[src/rtl/hilo_unit.sv]
// HI/LO register file with multi-cycle multiply/divide sequencing.
// Optional HILO_BYPASS_EN: same-cycle write-through of mthi/mtlo and commit data.
module hilo_unit #(
    parameter int unsigned MD_LATENCY = 33
) (
    input  logic        clk,
    input  logic        rst,
    input  logic        mult,
    input  logic        multu,
    input  logic        div,
    input  logic        divu,
    input  logic        mthi,
    input  logic        mtlo,
    input  logic [31:0] rs_data,
    input  logic [31:0] rt_data,
    input  logic [31:0] md_hi,
    input  logic [31:0] md_lo,
    output logic [31:0] md_a,
    output logic [31:0] md_b,
    output logic        md_mult,
    output logic        md_multu,
    output logic        md_div,
    output logic        md_divu,
    output logic [31:0] hi,
    output logic [31:0] lo,
    output logic        stall,
    output logic        dz
);

    typedef enum logic [1:0] {
        IDLE = 2'd0,
        BUSY = 2'd1,
        DONE = 2'd2
    } state_e;

    localparam logic [5:0] CNT_INIT = 6'(MD_LATENCY - 1);

    state_e      state_q;
    logic [5:0]  cnt_q;
    logic [31:0] hi_q, lo_q;
    logic [31:0] a_q, b_q;
    logic [3:0]  op_q;
    logic        divz_q;
    logic        dz_q;

    logic        start;
    logic [3:0]  op_d;
    logic        divz_d;
    logic        busy;
    logic        commit;

    assign start  = mult | multu | div | divu;
    assign busy   = (state_q == BUSY);
    assign commit = busy && (cnt_q == 6'd0);

    // op_d = {mult, multu, div, divu}, one-hot by priority
    always_comb begin
        op_d = 4'b0000;
        if (mult)       op_d = 4'b1000;
        else if (multu) op_d = 4'b0100;
        else if (div)   op_d = 4'b0010;
        else if (divu)  op_d = 4'b0001;
    end

    assign divz_d = (op_d[1] | op_d[0]) && (rt_data == 32'd0);

    always_ff @(posedge clk) begin
        if (rst) begin
            state_q <= IDLE;
            cnt_q   <= 6'd0;
            hi_q    <= 32'd0;
            lo_q    <= 32'd0;
            a_q     <= 32'd0;
            b_q     <= 32'd0;
            op_q    <= 4'b0000;
            divz_q  <= 1'b0;
            dz_q    <= 1'b0;
        end else begin
            dz_q <= 1'b0;
            unique case (state_q)
                IDLE: begin
                    if (start) begin
                        a_q     <= rs_data;
                        b_q     <= rt_data;
                        op_q    <= op_d;
                        divz_q  <= divz_d;
                        cnt_q   <= CNT_INIT;
                        dz_q    <= divz_d && (CNT_INIT == 6'd0);
                        state_q <= BUSY;
                    end else begin
                        if (mthi) hi_q <= rs_data;
                        if (mtlo) lo_q <= rs_data;
                    end
                end
                BUSY: begin
                    if (cnt_q == 6'd0) begin
                        if (!divz_q) begin
                            hi_q <= md_hi;
                            lo_q <= md_lo;
                        end
                        state_q <= DONE;
                    end else begin
                        cnt_q <= cnt_q - 6'd1;
                        // dz lands on the commit cycle, i.e. when cnt reaches 0
                        dz_q  <= divz_q && (cnt_q == 6'd1);
                    end
                end
                DONE: begin
                    state_q <= IDLE;
                end
                default: begin
                    state_q <= IDLE;
                end
            endcase
        end
    end

    assign stall    = busy || ((state_q == IDLE) && start);
    assign dz       = dz_q;
    assign md_a     = a_q;
    assign md_b     = b_q;
    assign md_mult  = busy & op_q[3];
    assign md_multu = busy & op_q[2];
    assign md_div   = busy & op_q[1];
    assign md_divu  = busy & op_q[0];

`ifdef HILO_BYPASS_EN
    always_comb begin
        hi = hi_q;
        lo = lo_q;
        if ((state_q == IDLE) && !start) begin
            if (mthi) hi = rs_data;
            if (mtlo) lo = rs_data;
        end else if (commit && !divz_q) begin
            hi = md_hi;
            lo = md_lo;
        end
    end
`else
    logic unused_commit;
    assign unused_commit = commit;
    assign hi = hi_q;
    assign lo = lo_q;
`endif

endmodule

[config.mk]
export PLATFORM = ihp-sg13g2
export DESIGN_NAME = hilo_unit
export DESIGN_NICKNAME = d
export VERILOG_FILES = /design/src/rtl/hilo_unit.sv
export SDC_FILE = /design/constraint.sdc
export NUM_CORES = 1
export LEC_CHECK = 0
export BUFFER_PORTS_ARGS = -buffer_cell sg13g2_buf_2
export CAP_MARGIN = 20
export CORE_ASPECT_RATIO = 0.9
export CORE_UTILIZATION = 52
export CTS_BUF_LIST = sg13g2_buf_8
export DETAILED_ROUTE_END_ITERATION = 6
export GPL_TIMING_DRIVEN = 0
export PLACE_DENSITY_LB_ADDON = 0.1
export SKIP_CTS_REPAIR_TIMING = 1
export SLEW_MARGIN = 20
export SYNTH_ARGS = -nofsm -noshare
export SYNTH_HDL_FRONTEND = slang
export SYNTH_SLANG_ARGS = --single-unit
[constraint.sdc]
create_clock -name clk -period 1.65 [get_ports clk]
set_input_delay 0.33 -clock clk [delete_from_list [all_inputs] [get_ports clk]]
set_output_delay 0.33 -clock clk [all_outputs]
set_load 0.03 [all_outputs]
[ihp-sg13g2_excerpts/config.mk]
# From ihp-sg13g2/config.mk (excerpt)
# The design's config.mk overrides what is set with ?=.
export DONT_USE_CELLS += \
sg13g2_lgcp_1 \
sg13g2_sighold \
sg13g2_slgcp_1 \
sg13g2_dfrbp_2
export CORE_MARGIN ?= 17.5
export PLACE_DENSITY ?= 0.65
export MIN_ROUTING_LAYER    ?= Metal2
export MAX_ROUTING_LAYER    ?= Metal5
[ihp-sg13g2_excerpts/tech.lef]
# From ihp-sg13g2/lef/sg13g2_tech.lef (excerpt)
LAYER Metal1
  TYPE ROUTING ;
  DIRECTION HORIZONTAL ;
  PITCH 0.42 ;
  WIDTH 0.16 ;
END Metal1
LAYER Metal2
  TYPE ROUTING ;
  DIRECTION VERTICAL ;
  PITCH 0.48 ;
  WIDTH 0.20 ;
END Metal2
LAYER Metal3
  TYPE ROUTING ;
  DIRECTION HORIZONTAL ;
  PITCH 0.42 ;
  WIDTH 0.20 ;
END Metal3
LAYER Metal4
  TYPE ROUTING ;
  DIRECTION VERTICAL ;
  PITCH 0.48 ;
  WIDTH 0.20 ;
END Metal4
LAYER Metal5
  TYPE ROUTING ;
  DIRECTION HORIZONTAL ;
  PITCH 0.42 ;
  WIDTH 0.20 ;
END Metal5
# From ihp-sg13g2/lef/sg13g2_stdcell.lef (excerpt)
SITE CoreSite
  CLASS CORE ;
  SIZE 0.48 BY 3.78 ;
END CoreSite
[ihp-sg13g2_excerpts/setRC.tcl]
# From ihp-sg13g2/setRC.tcl (excerpt)
# Resistance in kohm and capacitance in pF, per um of wire. Final timing uses extracted values instead.
set_layer_rc -layer Metal2 -resistance 2.53519E-03 -capacitance 1.69121E-04
set_layer_rc -layer Metal3 -resistance 1.54329E-03 -capacitance 1.82832E-04
set_layer_rc -layer Metal4 -resistance 6.31424E-04 -capacitance 1.66454E-04
set_layer_rc -layer Metal5 -resistance 6.84051E-04 -capacitance 8.57431E-05
set_wire_rc -signal -resistance 2.07259E-03 -capacitance 1.73072E-04
set_wire_rc -clock -resistance 2.48603E-03 -capacitance 1.44812E-04
[ihp-sg13g2_excerpts/cells.lib]
/* Parts of the Liberty data used for synthesis and timing (excerpt, values as in the source). It
   holds, for a selection of cell families, the type with the most total area after synthesis of the
   first run. It also covers part of the worst setup path after synthesis of the first run. Some of
   that path's arcs have their delay table, with only the index points near the path's slews and
   loads. Everything else is left out. */
/* ihp-sg13g2/lib/sg13g2_stdcell_typ_1p20V_25C.lib */
library (sg13g2_stdcell_typ_1p20V_25C) {
  delay_model : table_lookup;
  capacitive_load_unit (1,pf);
  leakage_power_unit : "1pW";
  time_unit : "1ns";
  voltage_unit : "1V";
  nom_temperature : 25;
  nom_voltage : 1.2;
  operating_conditions (sg13g2_stdcell_typ_1p20V_25C) {
    process : 1;
    temperature : 25;
    voltage : 1.2;
  }
  lu_table_template (TIMING_DELAY_7x7ds1) {
    variable_1 : input_net_transition;
    variable_2 : total_output_net_capacitance;
  }
  cell (sg13g2_a22oi_1) {
    area : 10.8486;
    cell_leakage_power : 138.865;
    pin (Y) {
      direction : "output";
      function : "!((A1*A2)+(B1*B2))";
    }
    pin (A1) {
      direction : "input";
      capacitance : 0.00310361;
      rise_capacitance : 0.00308057;
      fall_capacitance : 0.00312665;
    }
    pin (A2) {
      direction : "input";
      capacitance : 0.00309569;
      rise_capacitance : 0.00314706;
      fall_capacitance : 0.00304433;
    }
    pin (B1) {
      direction : "input";
      capacitance : 0.00303787;
      rise_capacitance : 0.00317505;
      fall_capacitance : 0.0029007;
    }
    pin (B2) {
      direction : "input";
      capacitance : 0.00301539;
      rise_capacitance : 0.00307879;
      fall_capacitance : 0.002952;
    }
  }
  cell (sg13g2_buf_2) {
    area : 9.072;
    pin (X) {
      direction : "output";
      function : "A";
      timing () {
        related_pin : "A";
        timing_sense : positive_unate;
        timing_type : combinational;
        cell_rise (TIMING_DELAY_7x7ds1) {
          index_1 ("0.0186, 0.0966");
          index_2 ("0.001, 0.0468, 0.078");
          values ( \
            "0.0560683, 0.126202, 0.169967", \
            "0.0935084, 0.164723, 0.20844" \
          );
        }
      }
    }
    pin (A) {
      direction : "input";
      capacitance : 0.00261926;
      rise_capacitance : 0.002663;
      fall_capacitance : 0.00257552;
    }
  }
  cell (sg13g2_dfrbpq_1) {
    area : 48.9888;
    cell_leakage_power : 510.516;
    pin (Q) {
      direction : "output";
      function : "IQ";
    }
    pin (CLK) {
      direction : "input";
      capacitance : 0.00276968;
      rise_capacitance : 0.00296935;
      fall_capacitance : 0.00253673;
    }
    pin (D) {
      direction : "input";
      capacitance : 0.00141962;
      rise_capacitance : 0.00140953;
      fall_capacitance : 0.00142972;
    }
    pin (RESET_B) {
      direction : "input";
      capacitance : 0.00508666;
      rise_capacitance : 0.00509659;
      fall_capacitance : 0.00507838;
    }
    ff (IQ,IQN) {
      clear : "RESET_B'";
      clocked_on : "CLK";
      next_state : "D";
    }
  }
  cell (sg13g2_mux2_1) {
    area : 18.144;
    cell_leakage_power : 246.339;
    pin (X) {
      direction : "output";
      function : "(!S*A0)+(S*A1)";
    }
    pin (A0) {
      direction : "input";
      capacitance : 0.00278055;
      rise_capacitance : 0.00282301;
      fall_capacitance : 0.00273808;
    }
    pin (A1) {
      direction : "input";
      capacitance : 0.00288461;
      rise_capacitance : 0.0029269;
      fall_capacitance : 0.00284232;
    }
    pin (S) {
      direction : "input";
      capacitance : 0.00505031;
      rise_capacitance : 0.00509659;
      fall_capacitance : 0.00500403;
    }
  }
  cell (sg13g2_nand2_1) {
    area : 7.2576;
    cell_leakage_power : 81.2456;
    pin (Y) {
      direction : "output";
      function : "!(A*B)";
      timing () {
        related_pin : "B";
        timing_sense : negative_unate;
        timing_type : combinational;
        cell_fall (TIMING_DELAY_7x7ds1) {
          index_1 ("0.0186, 0.0966, 0.174");
          index_2 ("0.0234, 0.039, 0.0648");
          values ( \
            "0.128175, 0.191859, 0.297118", \
            "0.16506, 0.229528, 0.335047", \
            "0.196359, 0.264002, 0.370969" \
          );
        }
      }
    }
    pin (A) {
      direction : "input";
      capacitance : 0.00288593;
      rise_capacitance : 0.00292764;
      fall_capacitance : 0.00284422;
    }
    pin (B) {
      direction : "input";
      capacitance : 0.00297812;
      rise_capacitance : 0.00309603;
      fall_capacitance : 0.0028602;
    }
  }
  cell (sg13g2_nor2b_1) {
    area : 9.072;
    cell_leakage_power : 130.258;
    pin (Y) {
      direction : "output";
      function : "!(A+!B_N)";
    }
    pin (A) {
      direction : "input";
      capacitance : 0.00292348;
      rise_capacitance : 0.00299738;
      fall_capacitance : 0.00284958;
    }
    pin (B_N) {
      direction : "input";
      capacitance : 0.00226593;
      rise_capacitance : 0.00229613;
      fall_capacitance : 0.00223574;
    }
  }
  cell (sg13g2_nor4_1) {
    area : 10.8864;
    pin (Y) {
      direction : "output";
      function : "!(A+B+C+D)";
      timing () {
        related_pin : "A";
        timing_sense : negative_unate;
        timing_type : combinational;
        cell_rise (TIMING_DELAY_7x7ds1) {
          index_1 ("0.0186, 0.0966, 0.174");
          index_2 ("0.001, 0.0234");
          values ( \
            "0.11587, 0.382602", \
            "0.141161, 0.408673", \
            "0.158012, 0.427982" \
          );
        }
      }
    }
    pin (A) {
      direction : "input";
      capacitance : 0.00298675;
      rise_capacitance : 0.0029524;
      fall_capacitance : 0.00302109;
    }
    pin (B) {
      direction : "input";
      capacitance : 0.003003;
      rise_capacitance : 0.00299387;
      fall_capacitance : 0.00301212;
    }
    pin (C) {
      direction : "input";
      capacitance : 0.00297233;
      rise_capacitance : 0.00298617;
      fall_capacitance : 0.00295848;
    }
    pin (D) {
      direction : "input";
      capacitance : 0.00283259;
      rise_capacitance : 0.00292446;
      fall_capacitance : 0.00274073;
    }
  }
  cell (sg13g2_or3_1) {
    area : 12.7008;
    pin (X) {
      direction : "output";
      function : "(A+B+C)";
      timing () {
        related_pin : "C";
        timing_sense : positive_unate;
        timing_type : combinational;
        cell_rise (TIMING_DELAY_7x7ds1) {
          index_1 ("0.0966, 0.174, 0.3294");
          index_2 ("0.001, 0.0234");
          values ( \
            "0.0926472, 0.159668", \
            "0.11542, 0.183625", \
            "0.147481, 0.219189" \
          );
        }
      }
    }
    pin (A) {
      direction : "input";
      capacitance : 0.00259423;
      rise_capacitance : 0.00260481;
      fall_capacitance : 0.00258366;
    }
    pin (B) {
      direction : "input";
      capacitance : 0.00252763;
      rise_capacitance : 0.00256438;
      fall_capacitance : 0.00249088;
    }
    pin (C) {
      direction : "input";
      capacitance : 0.00240308;
      rise_capacitance : 0.00249939;
      fall_capacitance : 0.00230678;
    }
  }
}
After elaboration in Yosys (flattened, before gate mapping)

Cells that the tools add are included.

Flip-flop bits (word level): 142
Latch bits: 0
Bits in writable memories: 0
Memory bits (read-only): 0
Bits of input ports: 136
Output and inout port bits: 134
Logic and storage cells: 62
Memories: 0

$add $sub $neg: 1
$mul: 0
Divide/modulo/power cells: 0
Magnitude comparators: 0
Equality and inequality tests: 9
Shift-type cells: 0
Mux-type cells: 20
Bitwise gates (word level): 9
Reduce and logical (&&, ||, !) cells: 14

Operator list:

| operator            | number |
|---|---|
| $mux 32             | 8 |
| $pmux 32 s2         | 2 |
| $logic_not 32->1    | 1 |
| $mux 6              | 2 |
| $ne 2x2->1 const B  | 6 |
| $pmux 6 s2          | 1 |
| $reduce_and 5->1    | 2 |
| $eq 6x1->1 const B  | 1 |
| $logic_not 6->1     | 1 |
| $mux 2              | 3 |
| $sub 6x1->6 const B | 1 |
| $and 1x1->1         | 4 |
| $mux 4              | 1 |
| $or 1x1->1          | 4 |
| $pmux 2 s2          | 1 |
| $reduce_and 2->1    | 2 |
| $logic_and 1x1->1   | 3 |
| $mux 3              | 1 |
| $reduce_and 3->1    | 1 |
| $reduce_or 3->1     | 1 |
| $eq 2x1->1 const B  | 1 |
| $logic_not 2->1     | 1 |
| $ne 2x1->1 const B  | 1 |
| $reduce_bool 2->1   | 1 |
| other kinds (3)     | 3 |

Depth between registers and ports, before layout

Gate-level depths: netlist of the first run.

Depth in word-level cells: 6
Mapped depth: 8
Mapped depth without buffers: 4

Worst setup path after synthesis of the first run

Ideal clock, no wire load.

Path type: input-to-output
Start point: in mult
End point: out stall
Arrival time: 1.061 ns
Required time: 1.320 ns
Path slack: 0.259 ns
Stages: 5
Path buffers: 2
Path through: nor4_1 or3_1 buf_2 buf_2 nand2_1

Word-level cells in the longest chain between the ends: 5

Ends and longest elaborated chain:

| what                     | line | RTL |
|---|---|---|
| from (decl)              | 8    | `input logic mult,` |
| $or 1x1->1 (3 in series) | 52   | `assign start = mult \| multu \| div \| divu;` |
| $logic_and 1x1->1        | 118  | `assign stall = busy \|\| ((state_q == IDLE) && start);` |
| $logic_or 1x1->1         | 118  |  |
| to (decl)                | 26   | `output logic stall,` |

Every way passes these cells.

Final worst setup path of the first run

Start point: in divu
End point: out stall

Word-level cells in the longest chain between the ends: 3

Ends and longest elaborated chain:

| what              | line | RTL |
|---|---|---|
| from (decl)       | 11   | `input logic divu,` |
| $or 1x1->1        | 52   |  |
| $logic_and 1x1->1 | 118  |  |
| $logic_or 1x1->1  | 118  |  |

Every way passes these cells.

Use of the excerpt's cells after synthesis of the first run

Cells by type:

| cell             | number | area (µm²) |
|---|---|---|
| dfrbpq_1         | 142    | 6956.4 |
| mux2_1           | 64     | 1161.2 |
| nand2_1          | 132    | 958.0 |
| a22oi_1          | 67     | 726.9 |
| nor2b_1          | 69     | 626.0 |
| buf_2            | 18     | 163.3 |
| nor4_1           | 10     | 108.9 |
| or3_1            | 1      | 12.7 |
| other types (21) | 232    | 2179.1 |
| total            | 735    | 12892.4 |

Cell delays on the worst setup path before layout of the first run

Ideal clock, no wire load.

Path type: input-to-output
Arrival at the input port: 0.3300 ns

Arc by arc:

| cell    | pins   | edges        | input transition (ns) | output load (pF) | arc delay (ns) |
|---|---|---|---|---|---|
| nor4_1  | A -> Y | fall -> rise | 0.0000                | 0.0082           | 0.1960 |
| or3_1   | C -> X | rise -> rise | 0.1973                | 0.0027           | 0.1253 |
| buf_2   | A -> X | rise -> rise | 0.0291                | 0.0280           | 0.1025 |
| buf_2   | A -> X | rise -> rise | 0.0676                | 0.0308           | 0.1258 |
| nand2_1 | B -> Y | rise -> fall | 0.0740                | 0.0300           | 0.1816 |

Arrival time: 1.0611 ns
Required time: 1.3200 ns
Path slack: 0.2589 ns

==> out/results.tsv, run 1 <==
stage	metric	value	unit
power	Peak supply drop	13.87	mV
cells_and_area	Finished Cell Area	18130	µm²
critical_path	critical path class	input port to output port	
cells_and_area	final non-filler cell total	1264	
drt	First-pass DRT Iterations	5	
logic_synthesis	Netlist Area Pre-Place	12890	µm²
sta	Final Slew Violations	0	
logic_synthesis	number of synthesized register bits	142	
cts	Reg clk slew, reported paths	0.03	ns
sta	Tmin final	1.603	ns
outcome	outcome	finished with violations	
critical_path	most frequent CP cell	buf_8	
floorplanning	# Taps	0	
placement	GP Congestion	0.5485	
floorplanning	Placement Rows	39	
power	P_leak	521.5	nW
sta	RSZ-0062 raised after global routing	true	
cells_and_area	final net count	1388	
cts	Num CTS Buffers	49	
critical_path	Max stage delay on crit path	0.18	ns
sta	Fin Setup TNS	0	ns
floorplanning	# IOs	270	
critical_path	CP required	1.32	ns
sta	Slew HR	85.28	%
sta	Setup WS post-layout	0.04651	ns
cells_and_area	area delta synth->final	40.64	%
sta	fmax	0.6236	GHz
logic_synthesis	post-synthesis simple-gate area fraction	19.65	%
power	pwr dens	636.2	nW/µm²
outcome	failing checks	max-fanout violations	
power	Pwr Total	11.54	mW
sta	pins over their fanout limit	1	
cells_and_area	diode count	0	
cells_and_area	layout cell share with drive strength beyond 1	28.24	%
placement	pre-CTS setup slack	-0.4503	ns
sta	Layout Skew	0.01256	ns
sta	final hold viol count	0	
cts	Root Driver	buf_8	
global_route	initial antenna violation count	0	
global_route	first-pass GRT wire length	53690	µm
drt	routed vias/inst	5.482	
logic_synthesis	Compound-Gate Fraction of Synth Area	11.15	%
critical_path	crit-path cells	buf_2 -> nor4_2 -> or3_1 -> buf_2 -> buf_8 -> buf_4 -> buf_8 -> nand2_2 -> buf_8	
run	Max Cap Viol	0	
cts	CTS sink count	142	
floorplanning	die width	201.0	µm
cts	Skew-Pair Late Insertion Delay	0.31	ns
drt	DR vias	6929	
drt	DR iter-0 viols	397	
drt	ANT nets after route	0	
logic_synthesis	largest family of logic cells by synthesized area	simple AND/OR/NAND/NOR gates	
logic_synthesis	Synth Instances	735	
cts	worst-case clock buffer depth	3	
logic_synthesis	syn_area_per_cell	17.54	µm²
sta	hold_ws	0.1915	ns
cells_and_area	Core Util, Final	74.28	%
global_route	remaining global-route overflow	0	
cts	H-tree Lvls	5	
global_route	largest net degree at the start of global routing	17	
logic_synthesis	post-synthesis mux area share	9.007	%
critical_path	Worst setup EP type	output port	
logic_synthesis	xor/xnor cell area share of the yosys netlist	0.1126	%
min_path	Hold/Removal Path Class	input port to flip-flop	
sta	# setup viols final	0	
critical_path	Crit-path slowest cell	nor4_2	
cts	CTS tree	done	
placement	placed inst area	16780	µm²
critical_path	Worst EP arrival	1.27	ns
logic_synthesis	sequential area share after synthesis	53.96	%
global_route	vias in the first global route	7266	
placement	DP Cell Count	1203	
placement	Post-DP HPWL	30670	µm
logic_synthesis	synth unique cells	29	
sta	fin crit share	97.18	%
logic_synthesis	yosys warns	1	
floorplanning	Die ar.	37060	µm²
drt	wire per inst	29.55	µm
global_route	Total GRT Usage	13.13	%
floorplanning	Die Ht	184.4	µm
critical_path	CP Launch Type	input port	
placement	PortBufs	268	
drt	Total Wirelength	37350	µm
sta	Slew @ Worst Pin	0.3690	ns
critical_path	CP max FO	8	
floorplanning	core region area	24410	µm²
drt	post-route DRC violation count	0	
floorplanning	Starting Density	52.82	%
==> area by class of cell <==
type / instances / area [µm²]
fill: 1118 / 6278
clock inverter: 14 / 76.20
inverter: 5 / 27.22
timing repair buffer: 327 / 2965
buffer: 63 / 758.4
multi-input combinational: 522 / 5164
tie: 142 / 1031
clock buffer: 49 / 1156
sequential: 142 / 6958
==> critical path, delay by kind of cell <==
family                 cells  cell delay (ns)
and+or+nand+nor            3             0.37
buffers and inverters      6             0.56
==> layout by cell type (no fill, tap or decap), types with 3 or more instances in the layout <==
| cell type | count |
|---|---|
| o21ai_1 | 4 |
| nor4_1 | 9 |
| nand2_1 | 131 |
| a22oi_1 | 67 |
| nand3_1 | 4 |
| buf_8 | 55 |
| buf_1 | 87 |
| inv_1 | 19 |
| buf_16 | 6 |
| mux2_1 | 64 |
| nor3_1 | 3 |
| and2_1 | 6 |
| nand4_1 | 4 |
| dfrbpq_1 | 141 |
| nor2b_1 | 69 |
| buf_2 | 284 |
| buf_4 | 7 |
| nor2_1 | 73 |
| a21oi_1 | 73 |
| or4_1 | 3 |
| tiehi | 142 |
==> cells in the mapped netlist (all sizes together) <==
master | number | area share [%]
nand2 | 132 | 7.4
nor2b | 69 | 4.9
and2 | 6 | 0.42
or4 | 3 | 0.34
a22oi | 67 | 5.6
o21ai | 4 | 0.28
nor3 | 4 | 0.34
or3 | 1 | 0.099
or2 | 1 | 0.070
nor2 | 73 | 4.1
dfrbpq | 142 | 54
inv | 5 | 0.21
nor4 | 11 | 1.0
nand3 | 4 | 0.28
nand4 | 4 | 0.34
nand2b | 2 | 0.14
mux2 | 64 | 9.0
buf | 65 | 5.9
tiehi | 1 | 0.056
xor2 | 1 | 0.11
and4 | 1 | 0.11
a21oi | 73 | 5.1
nand3b | 1 | 0.099
a21o | 1 | 0.099
==> flip-flops by register name, summed over array words and instances (netlist names) <==
signal	count
hi	32
lo	32
state_q	2
divz_q	1
md_a	32
dz	1
op_q	4
cnt_q	6
md_b	32
==> cell families after synthesis <==
logic type,count (synthesis)
DFF,142
xor gates and xnor gates,1
and+or+nand+nor,312
other,1
buffers and inverters,70
AOI/OAI and AO/OA,145
muxes,64
==> final timing paths <==
kind               start  endpoint  slack, ns  cells after the start
max                 divu     stall       0.05                      9
min reg2reg      md_b[8]   md_b[8]       0.29                      2
min          rt_data[15]  md_b[15]       0.19                      3
max reg2reg   state_q[0]     hi[0]       0.12                      8
==> per-layer routing <==
| metal | vias to the layer above | GRT usage, % | wire length [µm] |
|---|---|---|---|
| Metal1 | 3535 | - | - |
| Metal4 | 7 | 0.08373 | 910 |
| Metal5 | - | 0 | 41 |
| Metal2 | 3220 | 30.56 | 18720 |
| Metal3 | 167 | 22.58 | 17680 |
==> report_power, final <==
part / switching, mW / total, mW / internal, mW
registers: 0.146 / 5.41 / 5.27
clock network: 1.17 / 3.36 / 2.20
logic: 1.60 / 2.76 / 1.16
total: 2.92 / 11.5 / 8.62
Power figures use the tool's default switching activity.
==> inputs of run 2 (changes only) <==
Settings changed: CORE_UTILIZATION 52 to 43.
==> run 2 against run 1 <==
- the flow still finishes with violations (max-fanout violations)
- routed wire length grew 1.9%
- critical path depth did not move
- utilization decreased by 13 points
- first-iteration DRC count down 25%
- sequential power hardly changed
- sequential share of layout area shrank 0.080 points
- clock power about the same
- die area up 17%
- via count down 2.3%
- global-route usage shrank 1.7 points
- total power barely moved
- worst setup slack worse by 0.023 ns
- largest power group unchanged
- highest routed layer unchanged
==> out/results.tsv, run 2 (synthesis results as in run 1) <==
stage	metric	value	unit
outcome	outcome	finished with violations	
outcome	failing checks	max-fanout violations	
power	Clock power frac	29.0	%
critical_path	crit-path cells	buf_2 -> nor4_2 -> or3_1 -> buf_2 -> buf_8 -> buf_4 -> buf_8 -> nand2_2 -> buf_8	
floorplanning	core region area	29570	µm²
floorplanning	Starting Density	43.61	%
sta	# setup viols final	0	
min_path	Hold/Removal Path Class	input port to flip-flop	
critical_path	Worst EP arrival	1.30	ns
cts	CTS sink count	142	
critical_path	CP max FO	8	
global_route	vias in the first global route	7111	
sta	RSZ-0062 raised after global routing	true	
placement	placed inst area	16780	µm²
cts	Reg clk slew, reported paths	0.02	ns
power	sw frac	25.17	%
drt	DR vias	6767	
placement	GP Congestion	0.5737	
power	Pwr Total	11.55	mW
sta	fin crit share	98.59	%
floorplanning	die width	217.5	µm
drt	Routed Metal2 length	19880	µm
floorplanning	Die ar.	43350	µm²
sta	Layout Skew	0.005987	ns
sta	Slew @ Worst Pin	0.3984	ns
power	P_leak	821.7	nW
drt	post-route DRC violation count	0	
drt	routed vias/inst	5.349	
drt	First-pass DRT Iterations	5	
critical_path	Crit-path slowest cell	nor4_2	
floorplanning	Placement Rows	43	
critical_path	Max stage delay on crit path	0.19	ns
global_route	initial antenna violation count	0	
floorplanning	# IOs	270	
power	power share of the combinational group	24.1	%
cts	Skew-Pair Late Insertion Delay	0.31	ns
sta	final hold viol count	0	
sta	fmax	0.6148	GHz
floorplanning	Die Ht	199.3	µm
placement	PortBufs	268	
cells_and_area	register area	6958	µm²
sta	Final Slew Violations	0	
drt	DR WL Metal3	17490	µm
placement	Post-DP HPWL	31380	µm
cells_and_area	final net count	1389	
drt	Total Wirelength	38080	µm
drt	wire per inst	30.10	µm
global_route	Total GRT Usage	11.47	%
sta	Slew HR	84.11	%
critical_path	most frequent CP cell	buf_8	
power	Net Switching	2.906	mW
cells_and_area	FILL cells	1605	
cells_and_area	commonest non-fill, non-tap cell in the layout	buf_2	
run	Max Cap Viol	0	
power	Sequential Power Share	46.8	%
power	pwr dens	635.3	nW/µm²
power	Internal Pwr Total	8.639	mW
global_route	first-pass GRT wire length	54490	µm
power	Peak supply drop	27.27	mV
cells_and_area	layout cell share with drive strength beyond 1	28.14	%
cells_and_area	Finished Cell Area	18170	µm²
drt	ANT nets after route	0	
cts	Root Driver	buf_8	
cts	CTS tree	done	
sta	Tmin final	1.627	ns
cts	worst-case clock buffer depth	3	
drt	DR iter-0 viols	299	
global_route	largest net degree at the start of global routing	17	
critical_path	critical path class	input port to output port	
sta	pins over their fanout limit	1	
critical_path	CP required	1.32	ns
critical_path	Worst setup EP type	output port	
cts	Num CTS Buffers	49	
critical_path	CP Launch Type	input port	
cells_and_area	commonest cells after routing, fill and taps aside	buf_2 (282), tiehi (142), dfrbpq_1 (141)	
cts	H-tree Lvls	5	
floorplanning	# Taps	0	
global_route	remaining global-route overflow	0	
drt	Metal4 wire len	706	µm
cells_and_area	diode count	0	
cells_and_area	multi-input logic area	5164	µm²
cells_and_area	area delta synth->final	40.93	%
-- run 2: changes by cell type in the layout (fill, tap and decap cells not counted) --
| cell | delta |
|---|---|
| buf_1 | +2 |
| buf_2 | -2 |
| buf_8 | +3 |
| buf_4 | -2 |
-- run 2: per-layer routing --
metal | part of all wire, % | GRT usage [%] | vias up
Metal5 | 0.011 | 0 | -
Metal4 | 1.9 | 0.09342 | 2
Metal2 | 52 | 27.71 | 3090
Metal3 | 46 | 19.07 | 132
Metal1 | - | - | 3543
-- run 2: path summary, 6_finish.rpt --
| kind | from | end | slack [ns] | depth (start not counted) |
|---|---|---|---|---|
| worst min register to register | md_b[3] | md_b[3] | 0.30 | 2 |
| worst min-delay path | rt_data[15] | md_b[15] | 0.21 | 3 |
| worst max-delay path | mult | stall | 0.02 | 9 |
| worst max register to register | state_q[1] | md_a[16] | 0.11 | 8 |
-- run 2: cell type report --
cell class	count	share of cell area, %
timing repair buffer	327	16.29
clock buffer	49	6.360
multi-input combinational	522	28.41
sequential	142	38.29
tie	142	5.671
buffer	64	4.403
inverter	5	0.1498
clock inverter	14	0.4193
-- run 2: worst max-delay path, delay by kind of cell --
family | cells | cell delay (ns)
buffers and inverters | 6 | 0.58
AND/OR/NAND/NOR | 3 | 0.39
-- run 2: through the flow --
| step | setup slack (ns) | TNS (ns) | utilization (%) | hold slack [ns] | instances |
|---|---|---|---|---|---|
| floorplan | 0.2589 | 0 | - | 0.2766 | 876 |
| global placement | -0.08378 | -0.08378 | 55.29 | 0.2858 | 1144 |
| detailed placement | -0.4610 | -16.01 | 56.74 | 0.2902 | 1203 |
| CTS | -0.5819 | -1.286 | 60.91 | 0.1885 | 1266 |
| global route | -0.03064 | -0.03064 | 61.46 | 0.1810 | 1265 |
| finish | 0.02335 | 0 | 61.46 | 0.2061 | 1265 |
-- run 2: power groups by stage --
stage | Sequential, mW | Combinational (mW) | Clock, mW
finish | 5.41 | 2.79 | 3.35
global route | 5.44 | 3.01 | 3.55
CTS | 5.40 | 2.70 | 3.37
detailed placement | 5.44 | 2.69 | 0
global placement | 5.42 | 2.53 | 0
floorplan | 5.79 | 1.29 | 0
==> inputs of run 3 (changes only) <==
Settings changed: ABC_AREA set to 1, PLACE_DENSITY set to 0.7, PLACE_DENSITY_LB_ADDON 0.1 to not set.
==> run 3 against run 2 <==
- the flow still finishes with violations (max-fanout violations)
- total power rose by 23%
- routed wire length shrank 4.8%
- synthesized cell count up 22%
- critical path type is now flip-flop to output port
- critical endpoint unchanged
- largest cell class unchanged
==> out/results.tsv, run 3 <==
stage	metric	value	unit
logic_synthesis	sequential area share after synthesis	51.97	%
logic_synthesis	Synth top cells by count	nand2_1 (145), dfrbpq_1 (142), a21oi_1 (138)	
floorplanning	Die Ht	202.4	µm
global_route	vias in the first global route	7429	
sta	fin crit share	96.20	%
drt	wire per inst	25.45	µm
sta	hold_ws	0.2124	ns
floorplanning	Placement Rows	43	
sta	Slew HR	89.86	%
logic_synthesis	number of synthesized register bits	142	
global_route	first-pass GRT wire length	53320	µm
cts	CTS tree	done	
global_route	initial antenna violation count	0	
cts	Reg clk slew, reported paths	0.02	ns
cells_and_area	diode count	0	
sta	Final Slew Violations	0	
logic_synthesis	syn_area_per_cell	14.91	µm²
placement	GP Congestion	0.5601	
logic_synthesis	most common flop cell mapped by yosys	dfrbpq_1	
critical_path	CP max FO	8	
min_path	Hold Crit Endpoint	md_b[2]	
cts	Skew-Pair Late Insertion Delay	0.31	ns
logic_synthesis	ranking of synthesized cells by area	dfrbpq_1 (52%), a21oi_1 (9.4%), nand2_1 (7.9%)	
cts	Root Driver	buf_8	
outcome	failing checks	max-fanout violations	
floorplanning	die width	221.0	µm
cells_and_area	FILL cells	1693	
sta	# setup viols final	0	
floorplanning	core region area	30120	µm²
critical_path	Worst EP arrival	1.26	ns
power	Sequential Power Share	43.3	%
logic_synthesis	most common cell in the netlist	nand2_1	
cells_and_area	final net count	1548	
run	Max Cap Viol	0	
logic_synthesis	yosys warns	1	
critical_path	Reg2Reg Setup Slack	0.14	ns
min_path	Hold/Removal Path Class	input port to flip-flop	
power	Internal Pwr Total	9.909	mW
critical_path	CP required	1.32	ns
logic_synthesis	Synth Instances	898	
power	P_leak	828.6	nW
critical_path	Worst setup EP type	output port	
global_route	remaining global-route overflow	0	
global_route	largest net degree at the start of global routing	17	
drt	post-route DRC violation count	0	
power	Net Switching	4.336	mW
logic_synthesis	post-synth top area share	51.97	%
logic_synthesis	synth unique cells	24	
sta	Layout Skew	0.005514	ns
critical_path	critical path class	flip-flop to output port	
drt	ANT nets after route	0	
cells_and_area	area delta synth->final	38.97	%
floorplanning	Starting Density	44.45	%
logic_synthesis	Netlist Area Pre-Place	13380	µm²
critical_path	worst r2r dst	hi[19]	
drt	Total Wirelength	36250	µm
min_path	hold path cells	3	
sta	final hold viol count	0	
drt	DR iter-0 viols	462	
floorplanning	# Taps	0	
power	Clock power frac	23.6	%
cells_and_area	commonest non-fill, non-tap cell in the layout	buf_2	
drt	First-pass DRT Iterations	4	
sta	pins over their fanout limit	1	
cts	Num CTS Buffers	49	
power	sw frac	30.44	%
cts	worst-case clock buffer depth	3	
power	power share of the combinational group	33.1	%
sta	Tmin final	1.587	ns
critical_path	Worst Reg2Reg Path Length in Cells	10	
placement	Post-DP HPWL	29920	µm
sta	fmax	0.6300	GHz
floorplanning	# IOs	270	
cells_and_area	Core Util, Final	61.77	%
logic_synthesis	area leader, netlist	dfrbpq_1	
sta	Slew @ Worst Pin	0.2543	ns
sta	Fin Setup TNS	0	ns
cts	CTS sink count	142	
placement	PortBufs	269	
cells_and_area	commonest cells after routing, fill and taps aside	buf_2 (285), inv_1 (150), nand2_1 (145)	
drt	routed vias/inst	4.982	
power	pwr dens	765.9	nW/µm²
power	Peak supply drop	12.67	mV
outcome	outcome	finished with violations	
global_route	Total GRT Usage	10.61	%
critical_path	CP Launch Type	flip-flop	
cts	H-tree Lvls	5	
critical_path	worst r2r src	state_q[0]	
cells_and_area	layout cell share with drive strength beyond 1	30.06	%
floorplanning	Die ar.	44720	µm²
drt	DR vias	7095	
sta	RSZ-0062 raised after global routing	true	
min_path	hold wc startpoint	rt_data[2]	
run 3: cells by family (layout without fill, tap and decap cells):
family,Yosys count,after routing,share of synthesized area [%]
simple gates,353,353,22.67
flops,142,142,51.97
other cells,1,142,0.05422
buf+inv,194,579,11.14
compound gates,208,208,14.17
run 3: layer usage:
metal | track usage (%) | wire (µm)
Metal2 | 25.23 | 19110
Metal3 | 17.70 | 16390
Metal4 | 0.1539 | 752
Metal5 | 0 | 0
run 3: critical path: stages (launching register included):
cell      delay [ns]
dfrbpq_1        0.19
nor2_2          0.09
nand2_1         0.07
buf_4           0.10
buf_8           0.08
buf_4           0.10
buf_8           0.09
buf_8           0.09
nand2_1         0.04
buf_4           0.11
run 3: per-stage QoR:
stage	worst slack, ns	cell area, µm²	power (mW)	cells
floorplan	0.2161	14410	9.149	1039
global placement	-0.07222	16850	10.56	1308
detailed placement	-0.4074	17230	10.83	1361
CTS	-0.4142	18470	14.21	1424
global route	-0.02789	18600	14.96	1424
finish	0.06276	18600	14.25	1424
run 3: worst max-delay path by stage:
stage                           from  endpoint  slack, ns  cells after the start
after floorplan                 mult     stall       0.22                      7
after global placement          mult     stall      -0.07                      9
after CTS                       mult     stall      -0.41                     11
after detailed placement        mult     stall      -0.41                     11
after global routing      state_q[1]     stall      -0.03                      9
final                     state_q[0]     stall       0.06                      9
run 3: power by group through the flow:
| stage | Sequential [mW] | Clock, mW | Combinational (mW) |
|---|---|---|---|
| 6_report | 6.17 | 3.37 | 4.71 |
| 5_1_grt | 6.23 | 3.58 | 5.15 |
| 4_1_cts | 6.17 | 3.40 | 4.64 |
| 3_5_place_dp | 6.21 | 0 | 4.62 |
| 3_3_place_gp | 6.17 | 0 | 4.39 |
| 2_1_floorplan | 6.92 | 0 | 2.23 |
run 3: final cells by class:
type | count | area [µm²] | share of cell area, %
flip-flops and latches | 142 | 6956 | 37.40
multi-input cells | 561 | 4937 | 26.54
repair buffers | 322 | 2896 | 15.57
clock buffers | 49 | 1156 | 6.213
tie cells | 142 | 1031 | 5.540
plain buffers | 57 | 802.0 | 4.311
inverters | 137 | 747.5 | 4.019
clock inverters | 14 | 76.20 | 0.4097
